--- src/rtl/lr35902_snd_seq.sv ---
// LR35902 sound frame sequencer: divides clk to the 512 Hz step rate and owns
// the per-voice length counters, volume envelopes and NR52 active flags.
module lr35902_snd_seq #(
  parameter int STEP_DIV = 8192
) (
  input  logic        clk,
  input  logic        reset_n,
  input  logic        master_ena,
  input  logic [3:0]  trig,
  input  logic [3:0]  len_load,
  input  logic [7:0]  len_din,
  input  logic [3:0]  cntlen,
  input  logic [11:0] env_init,
  input  logic [2:0]  env_inc,
  input  logic [8:0]  env_time,
  input  logic        voc1_kill,
  output logic [3:0]  voc_active,
  output logic [11:0] env_vol,
  output logic [2:0]  step,
  output logic        len_tick,
  output logic        sweep_tick,
  output logic        env_tick
);

  localparam int DivW = $clog2(STEP_DIV);
  localparam logic [DivW-1:0] DivLast = DivW'(STEP_DIV - 1);

  logic [DivW-1:0] div_q, div_d;
  logic [2:0]      step_q, step_d;
  logic [3:0]      act_q, act_d;
  logic [7:0]      len_q [4];
  logic [7:0]      len_d [4];
  logic [3:0]      vol_q [3];
  logic [3:0]      vol_d [3];
  logic [2:0]      per_q [3];
  logic [2:0]      per_d [3];
  logic            tick;
  logic [3:0]      dacGate;

  // Voice 3 uses the full 8-bit length; the others are 6-bit.
  function automatic logic [7:0] lenMax(input int v);
    return (v == 2) ? 8'hFF : 8'h3F;
  endfunction

  // Envelope slot k drives voices 1, 2 and 4 (indices 0, 1, 3).
  function automatic int envVoice(input int k);
    return (k == 2) ? 3 : k;
  endfunction

  assign tick       = (div_q == DivLast);
  assign len_tick   = tick & ~step_q[0];
  assign sweep_tick = tick & ((step_q == 3'd2) | (step_q == 3'd6));
  assign env_tick   = tick & (step_q == 3'd7);

  assign dacGate = {(|env_init[11:8]) | env_inc[2],
                    1'b1,
                    (|env_init[7:4]) | env_inc[1],
                    (|env_init[3:0]) | env_inc[0]};

  assign voc_active = act_q;
  assign step       = step_q;
  assign env_vol    = {vol_q[2], vol_q[1], vol_q[0]};

  // Divider, length counters and active flags; trigger beats a wrap, kill and
  // a closed DAC gate beat the trigger.
  always_comb begin
    div_d  = tick ? '0 : div_q + DivW'(1);
    step_d = step_q + {2'b00, tick};
    act_d  = act_q;
    for (int i = 0; i < 4; i++) begin
      len_d[i] = len_q[i];
      if (len_load[i]) begin
        len_d[i] = len_din & lenMax(i);
      end else if (len_tick && cntlen[i] && act_q[i]) begin
        if (len_q[i] == lenMax(i)) begin
          len_d[i] = 8'd0;
          act_d[i] = 1'b0;
        end else begin
          len_d[i] = len_q[i] + 8'd1;
        end
      end
      if (trig[i]) act_d[i] = 1'b1;
      if (!dacGate[i]) act_d[i] = 1'b0;
    end
    if (voc1_kill) act_d[0] = 1'b0;
  end

  // Envelopes step only on expiry of their period and saturate at 0 and 15.
  always_comb begin
    for (int k = 0; k < 3; k++) begin
      vol_d[k] = vol_q[k];
      per_d[k] = per_q[k];
      if (trig[envVoice(k)]) begin
        vol_d[k] = env_init[4*k +: 4];
        per_d[k] = env_time[3*k +: 3];
      end else if (env_tick && (env_time[3*k +: 3] != 3'd0) && act_q[envVoice(k)]) begin
        if (per_q[k] <= 3'd1) begin
          per_d[k] = env_time[3*k +: 3];
          if (env_inc[k]) begin
            if (vol_q[k] != 4'hF) vol_d[k] = vol_q[k] + 4'd1;
          end else if (vol_q[k] != 4'h0) begin
            vol_d[k] = vol_q[k] - 4'd1;
          end
        end else begin
          per_d[k] = per_q[k] - 3'd1;
        end
      end
    end
  end

  always_ff @(posedge clk) begin
    if (!reset_n || !master_ena) begin
      div_q  <= '0;
      step_q <= '0;
      act_q  <= '0;
      for (int i = 0; i < 4; i++) len_q[i] <= '0;
      for (int k = 0; k < 3; k++) begin
        vol_q[k] <= '0;
        per_q[k] <= '0;
      end
    end else begin
      div_q  <= div_d;
      step_q <= step_d;
      act_q  <= act_d;
      for (int i = 0; i < 4; i++) len_q[i] <= len_d[i];
      for (int k = 0; k < 3; k++) begin
        vol_q[k] <= vol_d[k];
        per_q[k] <= per_d[k];
      end
    end
  end

endmodule

--- config.mk ---
export PLATFORM = ihp-sg13g2
export DESIGN_NAME = lr35902_snd_seq
export DESIGN_NICKNAME = d
export VERILOG_FILES = /design/src/rtl/lr35902_snd_seq.sv
export SDC_FILE = /design/constraint.sdc
export NUM_CORES = 1
export LEC_CHECK = 0
export ABC_AREA = 1
export BUFFER_PORTS_ARGS = -buffer_cell sg13g2_buf_1
export CORE_ASPECT_RATIO = 1.1
export CORE_MARGIN = 20
export CORE_UTILIZATION = 50
export DETAILED_ROUTE_END_ITERATION = 10
export GPL_TIMING_DRIVEN = 0
export PLACE_DENSITY = 0.72
export SLEW_MARGIN = 10
export SYNTH_ARGS = -nofsm -noshare
export SYNTH_HDL_FRONTEND = slang
export SYNTH_SLANG_ARGS = --single-unit
--- constraint.sdc ---
create_clock -name clk -period 3.5 [get_ports clk]
set_input_delay 0.175 -clock clk [delete_from_list [all_inputs] [get_ports clk]]
set_output_delay 0.175 -clock clk [all_outputs]
set_load 0.005 [all_outputs]
==> results by group, run 1 <==
Floorplanning
  – Die Wd: 163 um
  – Initial Utilization: 51.2%
  – Die Ht: 175 um
  – Full die area: 0.0285 mm^2
  – # Taps: 0
  – CORE AREA: 0.0162 mm^2
  – Row Count: 35
  – # IOs: 70

Power and ir drop
  – Power per cell area: 194 mW/mm^2
  – Max VDD drop: 9.75 mV
  – P_leak: 430 nW

Timing
  – Setup Viol. Count Final: 0
  – Setup repair after global routing missed its margin: no
  – Hold WS: 0.0362 ns
  – Worst Skew: 0.00478 ns
  – Final hold violations: 0
  – Worst-margin pin slew: 0.292 ns
  – Slew headroom: 88.3%
  – Minimum clock period after layout: 2.22 ns
  – F_max: 449 MHz
  – Max-fanout violation count: 1
  – Tcrit/Tclk final: 63.6%
  – Max Slew Vio Count: 0
  – Setup TNS: 0 ns

Placed design
  – Port-buffer cells: 62
  – Final HPWL DP: 13200 um
  – GPL Wtd Cong: 0.536

Setup path
  – CP Max Fanout: 6
  – Worst Path Required: 3.32 ns
  – WS Path Type: register to output port
  – Crit path capture type: output port
  – CP Launch Type: register
  – Data arrival time of the critical path: 2.05 ns

Final layout
  – Commonest non-fill, non-tap cell in the layout: nand2_1
  – Synth-to-layout area growth: 18.5%
  – Layout Nets: 865
  – Inserted Diodes: 0
  – Most frequent cells in the layout: nand2_1 (165), buf_1 (96), dfrbpq_1 (73), tiehi (73), inv_1 (72)
  – Layout cell share with drive strength beyond 1: 4.87%

Global route
  – Largest net degree at the start of global routing: 17
  – Tot GR Track Use: 8.09%
  – First-pass GRT wire length: 26600 um
  – Vias in the first global route: 4391
  – Final global-route overflow total: 0
  – Antenna violations before repair: 0

Synthesis
  – Post-synthesis mux area share: 0%
  – Post-synthesis xor/xnor area fraction: 1.58%
  – Syn Inst Count: 647
  – Yosys reg bits: 73
  – Sequential cell area fraction in the yosys report: 43.2%
  – Yosys top cell by area: dfrbpq_1
  – Largest family of logic cells by synthesized area: simple AND/OR/NAND/NOR gates
  – Synth unique cells: 28
  – Top cells by area, synth: dfrbpq_1 (43%), nand2_1 (14%), nor2_1 (5.2%), a21oi_1 (4.9%), inv_1 (4.3%)
  – Syn Area/Cell: 12.8 um^2
  – Compound-Gate Fraction of Synth Area: 10.6%
  – Simple logic cell fraction of the synthesized area: 37.8%
  – Synth top area share: 43.2%
  – Synth warnings: 3
  – Syn Std Cell Area: 0.00829 mm^2

Routing
  – Via Count: 4469
  – Post-route DRC: 0
  – 1st-pass router iterations: 4
  – Overall routed net length: 16500 um
  – Drt via density: 5.44
  – DR iter-0 viols: 207
  – Antenna Nets Post-Route: 0
  – Wire length per cell: 20.0 um

Job
  – Max-cap violations: 0

Clock network
  – Clk Latency, worst-skew pair: 0.33 ns
  – Clk root buf: buf_4
  – Setup Buffers After CTS: 0
  – CTS tree: done
  – CTS Sinks: 73
  – Longest Clk Path Bufs: 2
  – CTS clk-pin slew, worst paths: 0.03 ns
  – Hold-fix buffers, CTS: 1
  – TritonCTS Buffers: 17
  – CTS H-tree depth: 4
  – Cts repair resizes: 0

Min path
  – Hold Path Class: primary input to register

Status
  – Status: complete, but fails checks
  – Failing checks: fanout limit
## logic make-up (layout without fill, tap and decap cells)
family | Yosys count | after routing
other | 1 | 73
xor gates and xnor gates | 9 | 9
AOI/OAI and AO/OA | 93 | 93
buffers and inverters | 92 | 195
DFF | 73 | 73
and+or+nand+nor | 379 | 379
## power by group
group,switching (mW),total (mW),internal [mW]
Combinational,0.0951,0.159,0.0635
Clock,0.230,0.580,0.350
Sequential,0.0127,1.17,1.16
## worst max-delay path, cell delays in order, from the launching register on
cell and delay (ns):
dfrbpq_1 0.20, nand2_2 0.07, nor3_2 0.14, nand4_1 0.24, nor3_2 0.15, nand4_1 0.28, nor3_2 0.27, nand2_1 0.12
nor2b_1 0.12, buf_1 0.12
## through the flow
stage / total power [mW] / std cells / setup slack, ns / utilization [%] / cell area [um^2]
5_1_grt: 1.98 / 822 / 1.03 / 60.6 / 9820
3_5_place_dp: 1.34 / 797 / 1.31 / 57.9 / 9380
4_1_cts: 1.92 / 822 / 1.27 / 60.6 / 9820
3_3_place_gp: 1.33 / 781 / 1.43 / 57.2 / 9260
6_report: 1.91 / 822 / 1.28 / 60.6 / 9820
2_1_floorplan: 1.28 / 719 / 1.80 / - / 8810
## cells in the mapped netlist, drive strengths merged
master and number:
nand2 168, dfrbpq 73, inv 68, nor2 64, a21oi 45, nor3 40, o21ai 35, nor2b 31
nand3 29, buf 24, nand2b 17, a22oi 10, nand4 9, or2 9, xnor2 6, and2 4
nor4 4, a221oi 3, nand3b 3, xor2 3, or4 1, tiehi 1
## layer usage
layer   global-route usage (%)  wire, um  up-vias
Metal2                    21.3      8830     1931
Metal5                       0         0        -
Metal1                       -         -     2429
Metal3                    12.0      6960      109
Metal4                   0.127       669        0
## final cells by class
type	instances	area [um^2]
clock inverter	7	38.1
timing repair buffer	79	582
fill	928	6370
inverter	68	379
clock buffer	17	392
multi-input combinational	481	4140
sequential	73	3580
tie	73	530
buffer	24	185
## final timing paths
path / startpoint / to / slack (ns) / cells past startpoint
hold reg to reg: div_q[0]$_SDFF_PP0_ / div_q[0]$_SDFF_PP0_ / 0.28 / 1
setup / recovery: div_q[0]$_SDFF_PP0_ / env_tick / 1.28 / 9
setup reg to reg: div_q[0]$_SDFF_PP0_ / vol_q[0][1]$_SDFFE_PP0P_ / 1.30 / 13
hold / removal: voc1_kill / voc_active[0]$_SDFFE_PP0P_ / 0.04 / 3
## registers in the layout, summed over array words and instances, names as in the netlist
name	flops
len_q	32
step	3
per_q	9
vol_q	12
voc_active	4
div_q	13
Note: power is estimated with default switching activity, not from simulation.
==> run 2: changes to the inputs <==
==> constraint.sdc (replaced) <==
create_clock -name clk -period 2.2 [get_ports clk]
set_input_delay 0.11 -clock clk [delete_from_list [all_inputs] [get_ports clk]]
set_output_delay 0.11 -clock clk [all_outputs]
set_load 0.005 [all_outputs]
==> results by group, run 2 (same netlist as run 1, synthesis figures left out) <==
Status
  – Status: complete, but fails checks (unchanged)
  – Failing checks: fanout limit (unchanged)

Setup path
  – CP Launch Type: register (unchanged)
  – Crit path capture type: register (was output port)
  – R2r setup slk: 0.19 ns (was 1.30 ns)
  – Critical-path cell list: nand2_2 > nor3_2 > nand4_1 > buf_4 > nor3_2 > nand4_1 > buf_4 > nor3_2 > nand4_1 > nand2_1 > buf_2 > buf_2 > nand3_1 > nand2_1 > nor2b_1 (was nand2_2 > nor3_2 > nand4_1 > nor3_2 > nand4_1 > nor3_2 > nand2_1 > nor2b_1 > buf_1)
  – CP Max Fanout: 8 (was 6)
  – CP delay by family, top: simple AND/OR/NAND/NOR gates (unchanged)
  – WS Path Type: register to register (was register to output port)
  – Slowest stage delay, CP: 0.20 ns (was 0.28 ns)
  – WP buf/inv: 4 (was 1)
  – Slowest stage cell, crit path: dfrbpq_1 (was nand4_1)
  – Worst Path Required: 2.42 ns (was 3.32 ns)
  – Reg-to-reg endpoint: vol_q[0][1]$_SDFFE_PP0P_ (unchanged)
  – Reg-to-reg critical path startpoint: div_q[0]$_SDFF_PP0_ (unchanged)
  – Worst R2R Path Depth: 15 (was 13)
  – Data arrival time of the critical path: 2.23 ns (was 2.05 ns)

Final layout
  – Fin cells: 831 (was 822)
  – Number of flip-flops in the largest register: 32 (unchanged)
  – Synth-to-layout area growth: 20.1% (was 18.5%)
  – Final instance area: 0.00995 mm^2 (was 0.00982 mm^2)
  – Layout cell share with drive strength beyond 1: 5.42% (was 4.87%)
  – Most frequent cells in the layout: nand2_1 (165), buf_1 (97), dfrbpq_1 (73), tiehi (73), inv_1 (72) (was nand2_1 (165), buf_1 (96), dfrbpq_1 (73), tiehi (73), inv_1 (72))
  – Inserted Diodes: 0 (unchanged)
  – Regs by FF count: len_q: 32 flops, div_q: 13 flops, vol_q: 12 flops (unchanged)
  – Commonest non-fill, non-tap cell in the layout: nand2_1 (unchanged)
  – Biggest register: len_q (unchanged)
  – Layout Nets: 874 (was 865)
  – Fillers: 922 (was 928)

Timing
  – Max-fanout violation count: 1 (unchanged)
  – Setup Viol. Count Final: 0 (unchanged)
  – Max Slew Vio Count: 0 (unchanged)
  – Worst Skew: 0.00442 ns (was 0.00478 ns)
  – Setup TNS: 0 ns (unchanged)
  – Setup repair after global routing missed its margin: no (unchanged)
  – Minimum clock period after layout: 2.01 ns
  – Slew headroom: 89.8% (was 88.3%)
  – F_max: 497 MHz
  – Final hold violations: 0 (unchanged)
  – Tcrit/Tclk final: 91.5%
  – Worst-margin pin slew: 0.256 ns (was 0.292 ns)

Clock network
  – CTS tree: done (unchanged)
  – Clk root buf: buf_4 (unchanged)
  – TritonCTS Buffers: 17 (unchanged)
  – Clk Latency, worst-skew pair: 0.33 ns (about the same)
  – Longest Clk Path Bufs: 2 (unchanged)
  – CTS Sinks: 73 (unchanged)
  – CTS H-tree depth: 4 (unchanged)
  – CTS clk-pin slew, worst paths: 0.03 ns (about the same)

Global route
  – Final global-route overflow total: 0 (unchanged)
  – First-pass GRT wire length: 26600 um (about the same)
  – Largest net degree at the start of global routing: 17 (unchanged)
  – Vias in the first global route: 4407 (was 4391)
  – Tot GR Track Use: 8.09% (unchanged)
  – Antenna violations before repair: 0 (unchanged)

Placed design
  – Port-buffer cells: 62 (unchanged)
  – Dpl cells: 797 (unchanged)
  – GPL Wtd Cong: 0.536 (unchanged)
  – Placed Area: 0.00938 mm^2 (unchanged)
  – Final HPWL DP: 13200 um (unchanged)

Floorplanning
  – # Taps: 0 (unchanged)
  – CORE AREA: 0.0162 mm^2 (unchanged)
  – Die Ht: 175 um (unchanged)
  – Row Count: 35 (unchanged)
  – Initial Utilization: 51.2% (unchanged)
  – Die Wd: 163 um (unchanged)
  – # IOs: 70 (unchanged)
  – Full die area: 0.0285 mm^2 (unchanged)

Min path
  – Hold path cells: 3 (unchanged)
  – Hold Path Class: primary input to register (unchanged)
  – Critical hold path startpoint: len_load[0] (was voc1_kill)
  – Hold Path Sink: len_q[0][0]$_SDFFE_PP0P_ (was voc_active[0]$_SDFFE_PP0P_)

Routing
  – DRT Metal2 WL: 9050 um (was 8830 um)
  – Overall routed net length: 16400 um (was 16500 um)
  – Post-route DRC: 0 (unchanged)
  – Metal3 Wirelength: 6850 um (was 6960 um)
  – WL Metal4: 537 um (was 669 um)
  – 1st-pass router iterations: 4 (unchanged)
  – Drt via density: 5.40 (was 5.44)
  – DR iter-0 viols: 256 (was 207)
  – Wire length per cell: 19.8 um (was 20.0 um)
  – Antenna Nets Post-Route: 0 (unchanged)
  – Via Count: 4490 (was 4469)

Power and ir drop
  – Max VDD drop: 19.1 mV (was 9.75 mV)
  – P_leak: 423 nW (was 430 nW)
  – Power per cell area: 305 mW/mm^2 (was 194 mW/mm^2)

Job
  – Max-cap violations: 0 (unchanged)
-- run 2: changes by cell type in the layout (fill, tap and decap cells not counted) --
cell           delta
buf_4             +2
dlygate4sd3_1     +3
buf_2             +2
buf_8             +1
buf_1             +1
-- run 2: power breakdown --
group | internal [mW] | total, mW | switching (mW)
clock network | 0.557 | 0.918 | 0.361
registers | 1.84 | 1.86 | 0.0201
logic | 0.104 | 0.256 | 0.152
total | 2.50 | 3.03 | 0.534
-- run 2: worst min-delay path: cells and delay by family --
family                 cells  cell delay, ns
buffers and inverters      1            0.07
AOI/OAI and AO/OA          2            0.15
-- run 2: worst max path at each step --
stage / from / endpoint / slack, ns / cells past startpoint
2_1_floorplan: div_q[0]$_SDFF_PP0_ / len_q[1][2]$_SDFFE_PP0P_ / 0.50 / 12
3_3_place_gp: div_q[0]$_SDFF_PP0_ / len_q[1][1]$_SDFFE_PP0P_ / 0.13 / 13
3_5_place_dp: div_q[0]$_SDFF_PP0_ / vol_q[0][1]$_SDFFE_PP0P_ / 0.009 / 13
4_1_cts: div_q[0]$_SDFF_PP0_ / vol_q[0][3]$_SDFFE_PP0P_ / 0.09 / 14
5_1_grt: div_q[0]$_SDFF_PP0_ / vol_q[0][5]$_SDFFE_PP0P_ / 0.009 / 15
6_report: div_q[0]$_SDFF_PP0_ / vol_q[0][1]$_SDFFE_PP0P_ / 0.19 / 15
-- run 2: repair_timing --
item | in CTS | in global routing
hold buffers | 4 | 0
setup endpoints to repair | 2 | 40
pin swaps | 1 | 4
hold endpoints to repair | 4 | 0
resized for setup | 0 | 2
setup buffers | 1 | 5
-- run 2: through the flow --
step | hold slack [ns] | setup WS, ns | power [mW] | utilization, %
floorplan | 0.218 | 0.498 | 2.04 | -
global placement | 0.273 | 0.133 | 2.11 | 57.2
detailed placement | 0.279 | 0.00857 | 2.13 | 57.9
CTS | 0.00520 | 0.0898 | 3.06 | 61.0
global route | 0.00755 | 0.00881 | 3.15 | 61.4
finish | 0.0316 | 0.187 | 3.03 | 61.4
-- run 2: cell type report --
class                      count  area, um^2  share of cell area (%)
buffer                        24         185                    1.86
clock buffer                  17         392                    3.94
sequential                    73        3580                    35.9
tie                           73         530                    5.33
multi-input combinational    481        4140                    41.6
timing repair buffer          88         709                    7.13
clock inverter                 7        38.1                   0.383
inverter                      68         379                    3.81
-- run 2: routing by layer --
layer   part of all wire (%)  vias to the layer above  track usage [%]
Metal5                  0.10                        -                0
Metal4                   3.3                        2            0.127
Metal3                    42                       89             12.0
Metal2                    55                     1952             21.3
Metal1                     -                     2447                -
==> run 3: changes to the inputs <==
--- a/config.mk
+++ b/config.mk
@@ -5,13 +5,13 @@
 export SDC_FILE = /design/constraint.sdc
 export NUM_CORES = 1
 export LEC_CHECK = 0
-export ABC_AREA = 1
 export BUFFER_PORTS_ARGS = -buffer_cell sg13g2_buf_1
 export CORE_ASPECT_RATIO = 1.1
 export CORE_MARGIN = 20
 export CORE_UTILIZATION = 50
 export DETAILED_ROUTE_END_ITERATION = 10
 export GPL_TIMING_DRIVEN = 0
+export HOLD_SLACK_MARGIN = 0.02
 export PLACE_DENSITY = 0.72
 export SLEW_MARGIN = 10
 export SYNTH_ARGS = -nofsm -noshare
==> results by group, run 3 <==
Setup path
  – CP Launch Type: register (unchanged)
  – CP Max Fanout: 8 (unchanged)
  – WS Path Type: register to output port (was register to register)
  – Crit path depth: 8 (was 15)
  – Slowest stage delay, CP: 0.23 ns (was 0.20 ns)
  – Data arrival time of the critical path: 1.79 ns (was 2.23 ns)
  – Worst R2R Path Depth: 8 (was 15)
  – WP buf/inv: 4 (unchanged)
  – Slowest stage cell, crit path: dfrbpq_1 (unchanged)
  – Worst Path Required: 2.09 ns (was 2.42 ns)
  – Crit path capture type: output port (was register)
  – Critical-path cell list: nand4_1 > buf_2 > nor3_2 > buf_2 > buf_1 > and2_1 > and2_1 > buf_1 (was nand2_2 > nor3_2 > nand4_1 > buf_4 > nor3_2 > nand4_1 > buf_4 > nor3_2 > nand4_1 > nand2_1 > buf_2 > buf_2 > nand3_1 > nand2_1 > nor2b_1)
  – CP delay by family, top: simple AND/OR/NAND/NOR gates (unchanged)

Routing
  – Via Count: 4514 (was 4490)
  – DR iter-0 viols: 370 (was 256)
  – Drt via density: 6.04 (was 5.40)
  – Antenna Nets Post-Route: 0 (unchanged)
  – 1st-pass router iterations: 4 (unchanged)
  – Wire length per cell: 24.5 um (was 19.8 um)
  – Post-route DRC: 0 (unchanged)
  – Overall routed net length: 18300 um (was 16400 um)

Synthesis
  – Yosys reg bits: 73 (unchanged)
  – Synth unique cells: 33 (was 28)
  – Largest family of logic cells by synthesized area: simple AND/OR/NAND/NOR gates (unchanged)
  – Sequential cell area fraction in the yosys report: 43.0% (was 43.2%)
  – Synth top cells by count: dfrbpq_1 (73), o21ai_1 (52), nor2_1 (51) (was nand2_1 (165), dfrbpq_1 (73), inv_1 (65))
  – Synth warnings: 3 (unchanged)
  – Syn Std Cell Area: 0.00831 mm^2 (was 0.00829 mm^2)
  – Syn Area/Cell: 15.3 um^2 (was 12.8 um^2)
  – Compound-Gate Fraction of Synth Area: 14.0% (was 10.6%)
  – Yosys top cell by area: dfrbpq_1 (unchanged)
  – Syn Inst Count: 544 (was 647)
  – Top cells by area, synth: dfrbpq_1 (43%), xor2_1 (5.8%), o21ai_1 (5.7%), a21oi_1 (4.8%), nor2_1 (4.5%) (was dfrbpq_1 (43%), nand2_1 (14%), nor2_1 (5.2%), a21oi_1 (4.9%), inv_1 (4.3%))
  – Synth top area share: 43.0% (was 43.2%)
  – Most frequent cell after synthesis: dfrbpq_1 (was nand2_1)
  – Post-synthesis xor/xnor area fraction: 7.34% (was 1.58%)
  – Simple logic cell fraction of the synthesized area: 28.1% (was 37.8%)
  – Top_reg_cell synth: dfrbpq_1 (unchanged)
  – Post-synthesis mux area share: 1.53% (was 0%)

Power and ir drop
  – Power per cell area: 294 mW/mm^2 (was 305 mW/mm^2)
  – P_leak: 417 nW (was 423 nW)
  – Overall power: 3.00 mW (was 3.03 mW)
  – Comb pwr share: 7.2% (was 8.4%)
  – Max VDD drop: 6.68 mV (was 19.1 mV)
  – Switching share of total power: 17.1% (was 17.6%)
  – Internal: 2.49 mW (was 2.50 mW)
  – Clock share of power: 30.8% (was 30.3%)
  – Net Sw Power: 0.515 mW (was 0.534 mW)
  – Sequential share of power: 62.0% (was 61.3%)

Timing
  – Setup TNS: 0 ns (unchanged)
  – Setup Viol. Count Final: 0 (unchanged)
  – Setup repair after global routing missed its margin: no (unchanged)
  – Worst-margin pin slew: 0.303 ns (was 0.256 ns)
  – Max-fanout violation count: 1 (unchanged)
  – Max Slew Vio Count: 0 (unchanged)
  – Final hold violations: 0 (unchanged)
  – Worst Skew: 0.00743 ns (was 0.00442 ns)
  – Minimum clock period after layout: 1.90 ns (was 2.01 ns)
  – Tcrit/Tclk final: 86.6% (was 91.5%)
  – Slew headroom: 87.9% (was 89.8%)
  – F_max: 525 MHz (was 497 MHz)

Global route
  – Largest net degree at the start of global routing: 17 (unchanged)
  – Antenna violations before repair: 0 (unchanged)
  – Final global-route overflow total: 0 (unchanged)
  – First-pass GRT wire length: 28700 um (was 26600 um)
  – Vias in the first global route: 4402 (was 4407)
  – Tot GR Track Use: 8.84% (was 8.09%)

Final layout
  – Fin cells: 747 (was 831)
  – Inserted Diodes: 0 (unchanged)
  – Final instance area: 0.0102 mm^2 (was 0.00995 mm^2)
  – Number of flip-flops in the largest register: 32 (unchanged)
  – Biggest register: len_q (unchanged)
  – Regs by FF count: len_q: 32 flops, div_q: 13 flops, vol_q: 12 flops (unchanged)
  – Fillers: 879 (was 922)
  – Layout cell share with drive strength beyond 1: 5.09% (was 5.42%)
  – Final design utilization: 63.0% (was 61.4%)
  – Commonest non-fill, non-tap cell in the layout: buf_1 (was nand2_1)
  – Layout Nets: 790 (was 874)
  – Synth-to-layout area growth: 22.9% (was 20.1%)
  – Most frequent cells in the layout: buf_1 (108), dfrbpq_1 (73), tiehi (73) (was nand2_1 (165), buf_1 (97), dfrbpq_1 (73), tiehi (73), inv_1 (72))

Clock network
  – CTS H-tree depth: 4 (unchanged)
  – Clk Latency, worst-skew pair: 0.33 ns (about the same)
  – CTS Sinks: 73 (unchanged)
  – CTS clk-pin slew, worst paths: 0.03 ns (about the same)
  – Clk root buf: buf_4 (unchanged)
  – CTS tree: done (unchanged)
  – Longest Clk Path Bufs: 2 (unchanged)
  – Cts repair resizes: 0 (unchanged)
  – TritonCTS Buffers: 17 (unchanged)

Floorplanning
  – Die Wd: 163 um (about the same)
  – Row Count: 35 (unchanged)
  – CORE AREA: 0.0162 mm^2 (unchanged)
  – # IOs: 70 (unchanged)
  – Die Ht: 175 um (about the same)
  – # Taps: 0 (unchanged)
  – Initial Utilization: 51.3% (was 51.2%)
  – Full die area: 0.0285 mm^2 (about the same)

Status
  – Status: complete, but fails checks (unchanged)
  – Failing checks: fanout limit (unchanged)

Min path
  – Hold Path Class: primary input to register (unchanged)
  – Hold path cells: 3 (unchanged)

Placed design
  – Dpl cells: 704 (was 797)
  – GPL Wtd Cong: 0.498 (was 0.536)
  – Placed Area: 0.00947 mm^2 (was 0.00938 mm^2)
  – Final HPWL DP: 14300 um (was 13200 um)
  – Port-buffer cells: 67 (was 62)

Job
  – Max-cap violations: 0 (unchanged)
==> run 3: changes by cell type after synthesis, moves of 15 or more <==
cell / delta
nand4_1: +21
xor2_1: +30
nor2b_1: -22
nor3_1: -16
o21ai_1: +17
inv_1: -42
nand2b_1: -15
nand2_1: -135
==> run 3: kinds of logic (layout without fill, tap and decap cells) <==
family / count (synthesis) / in the layout
flops: 73 / 73
simple gates: 244 / 244
buf+inv: 58 / 189
other cells: 1 / 73
compound gates: 119 / 119
mux: 7 / 7
xor+xnor: 42 / 42
==> run 3: worst register-to-register path: cells and delay by family (launching register included) <==
kind | cells | stage delay (ns)
compound gates | 1 | 0.07
buf+inv | 4 | 0.80
flops | 1 | 0.24
simple gates | 3 | 0.53
==> run 3: cell type report <==
type,count,area [um^2],area share (%)
multi-input combinational,412,4230,41.4
sequential,73,3580,35.0
timing repair buffer,107,949,9.29
tie,73,530,5.19
clock buffer,17,392,3.84
buffer,35,368,3.61
inverter,23,125,1.23
clock inverter,7,38.1,0.373
==> run 3: what timing repair did <==
action / in CTS / in global routing
hold buffers: 19 / 0
endpoints found under the hold margin: 18 / 0
setup endpoints to repair: 0 / 0
setup buffers: 0 / 0
==> run 3: final timing paths <==
path / startpoint / to / slack, ns
min reg2reg: len_q[1][6]$_SDFFE_PP0P_ / len_q[1][6]$_SDFFE_PP0P_ / 0.31
max reg2reg: div_q[10]$_SDFF_PP0_ / voc_active[1]$_SDFFE_PP0P_ / 0.43
max: div_q[1]$_SDFF_PP0_ / sweep_tick / 0.30
min: env_inc[2] / voc_active[3]$_SDFFE_PP0P_ / 0.04
==> run 3: per-layer routing <==
layer / track usage, % / routed length [um] / vias to the layer above / part of all wire [%]
Metal3: 13.0 / 7830 / 136 / 43
Metal5: 0 / 0 / - / 0
Metal2: 23.6 / 9600 / 2043 / 52
Metal1: - / - / 2335 / -
Metal4: 0 / 879 / 0 / 4.8
==> run 3: power by group through the flow <==
stage	Clock [mW]	Combinational [mW]	Sequential, mW
floorplan	0	0.117	1.87
global placement	0	0.180	1.88
detailed placement	0	0.191	1.88
CTS	0.950	0.213	1.86
global route	1.01	0.240	1.86
finish	0.926	0.215	1.86
==> run 3: stage by stage <==
step	worst slack, ns	hold WS, ns
6_report	0.295	0.0446
5_1_grt	0.167	0.0223
4_1_cts	0.272	0.0256
3_5_place_dp	0.599	0.275
3_3_place_gp	0.717	0.270
2_1_floorplan	0.929	0.205
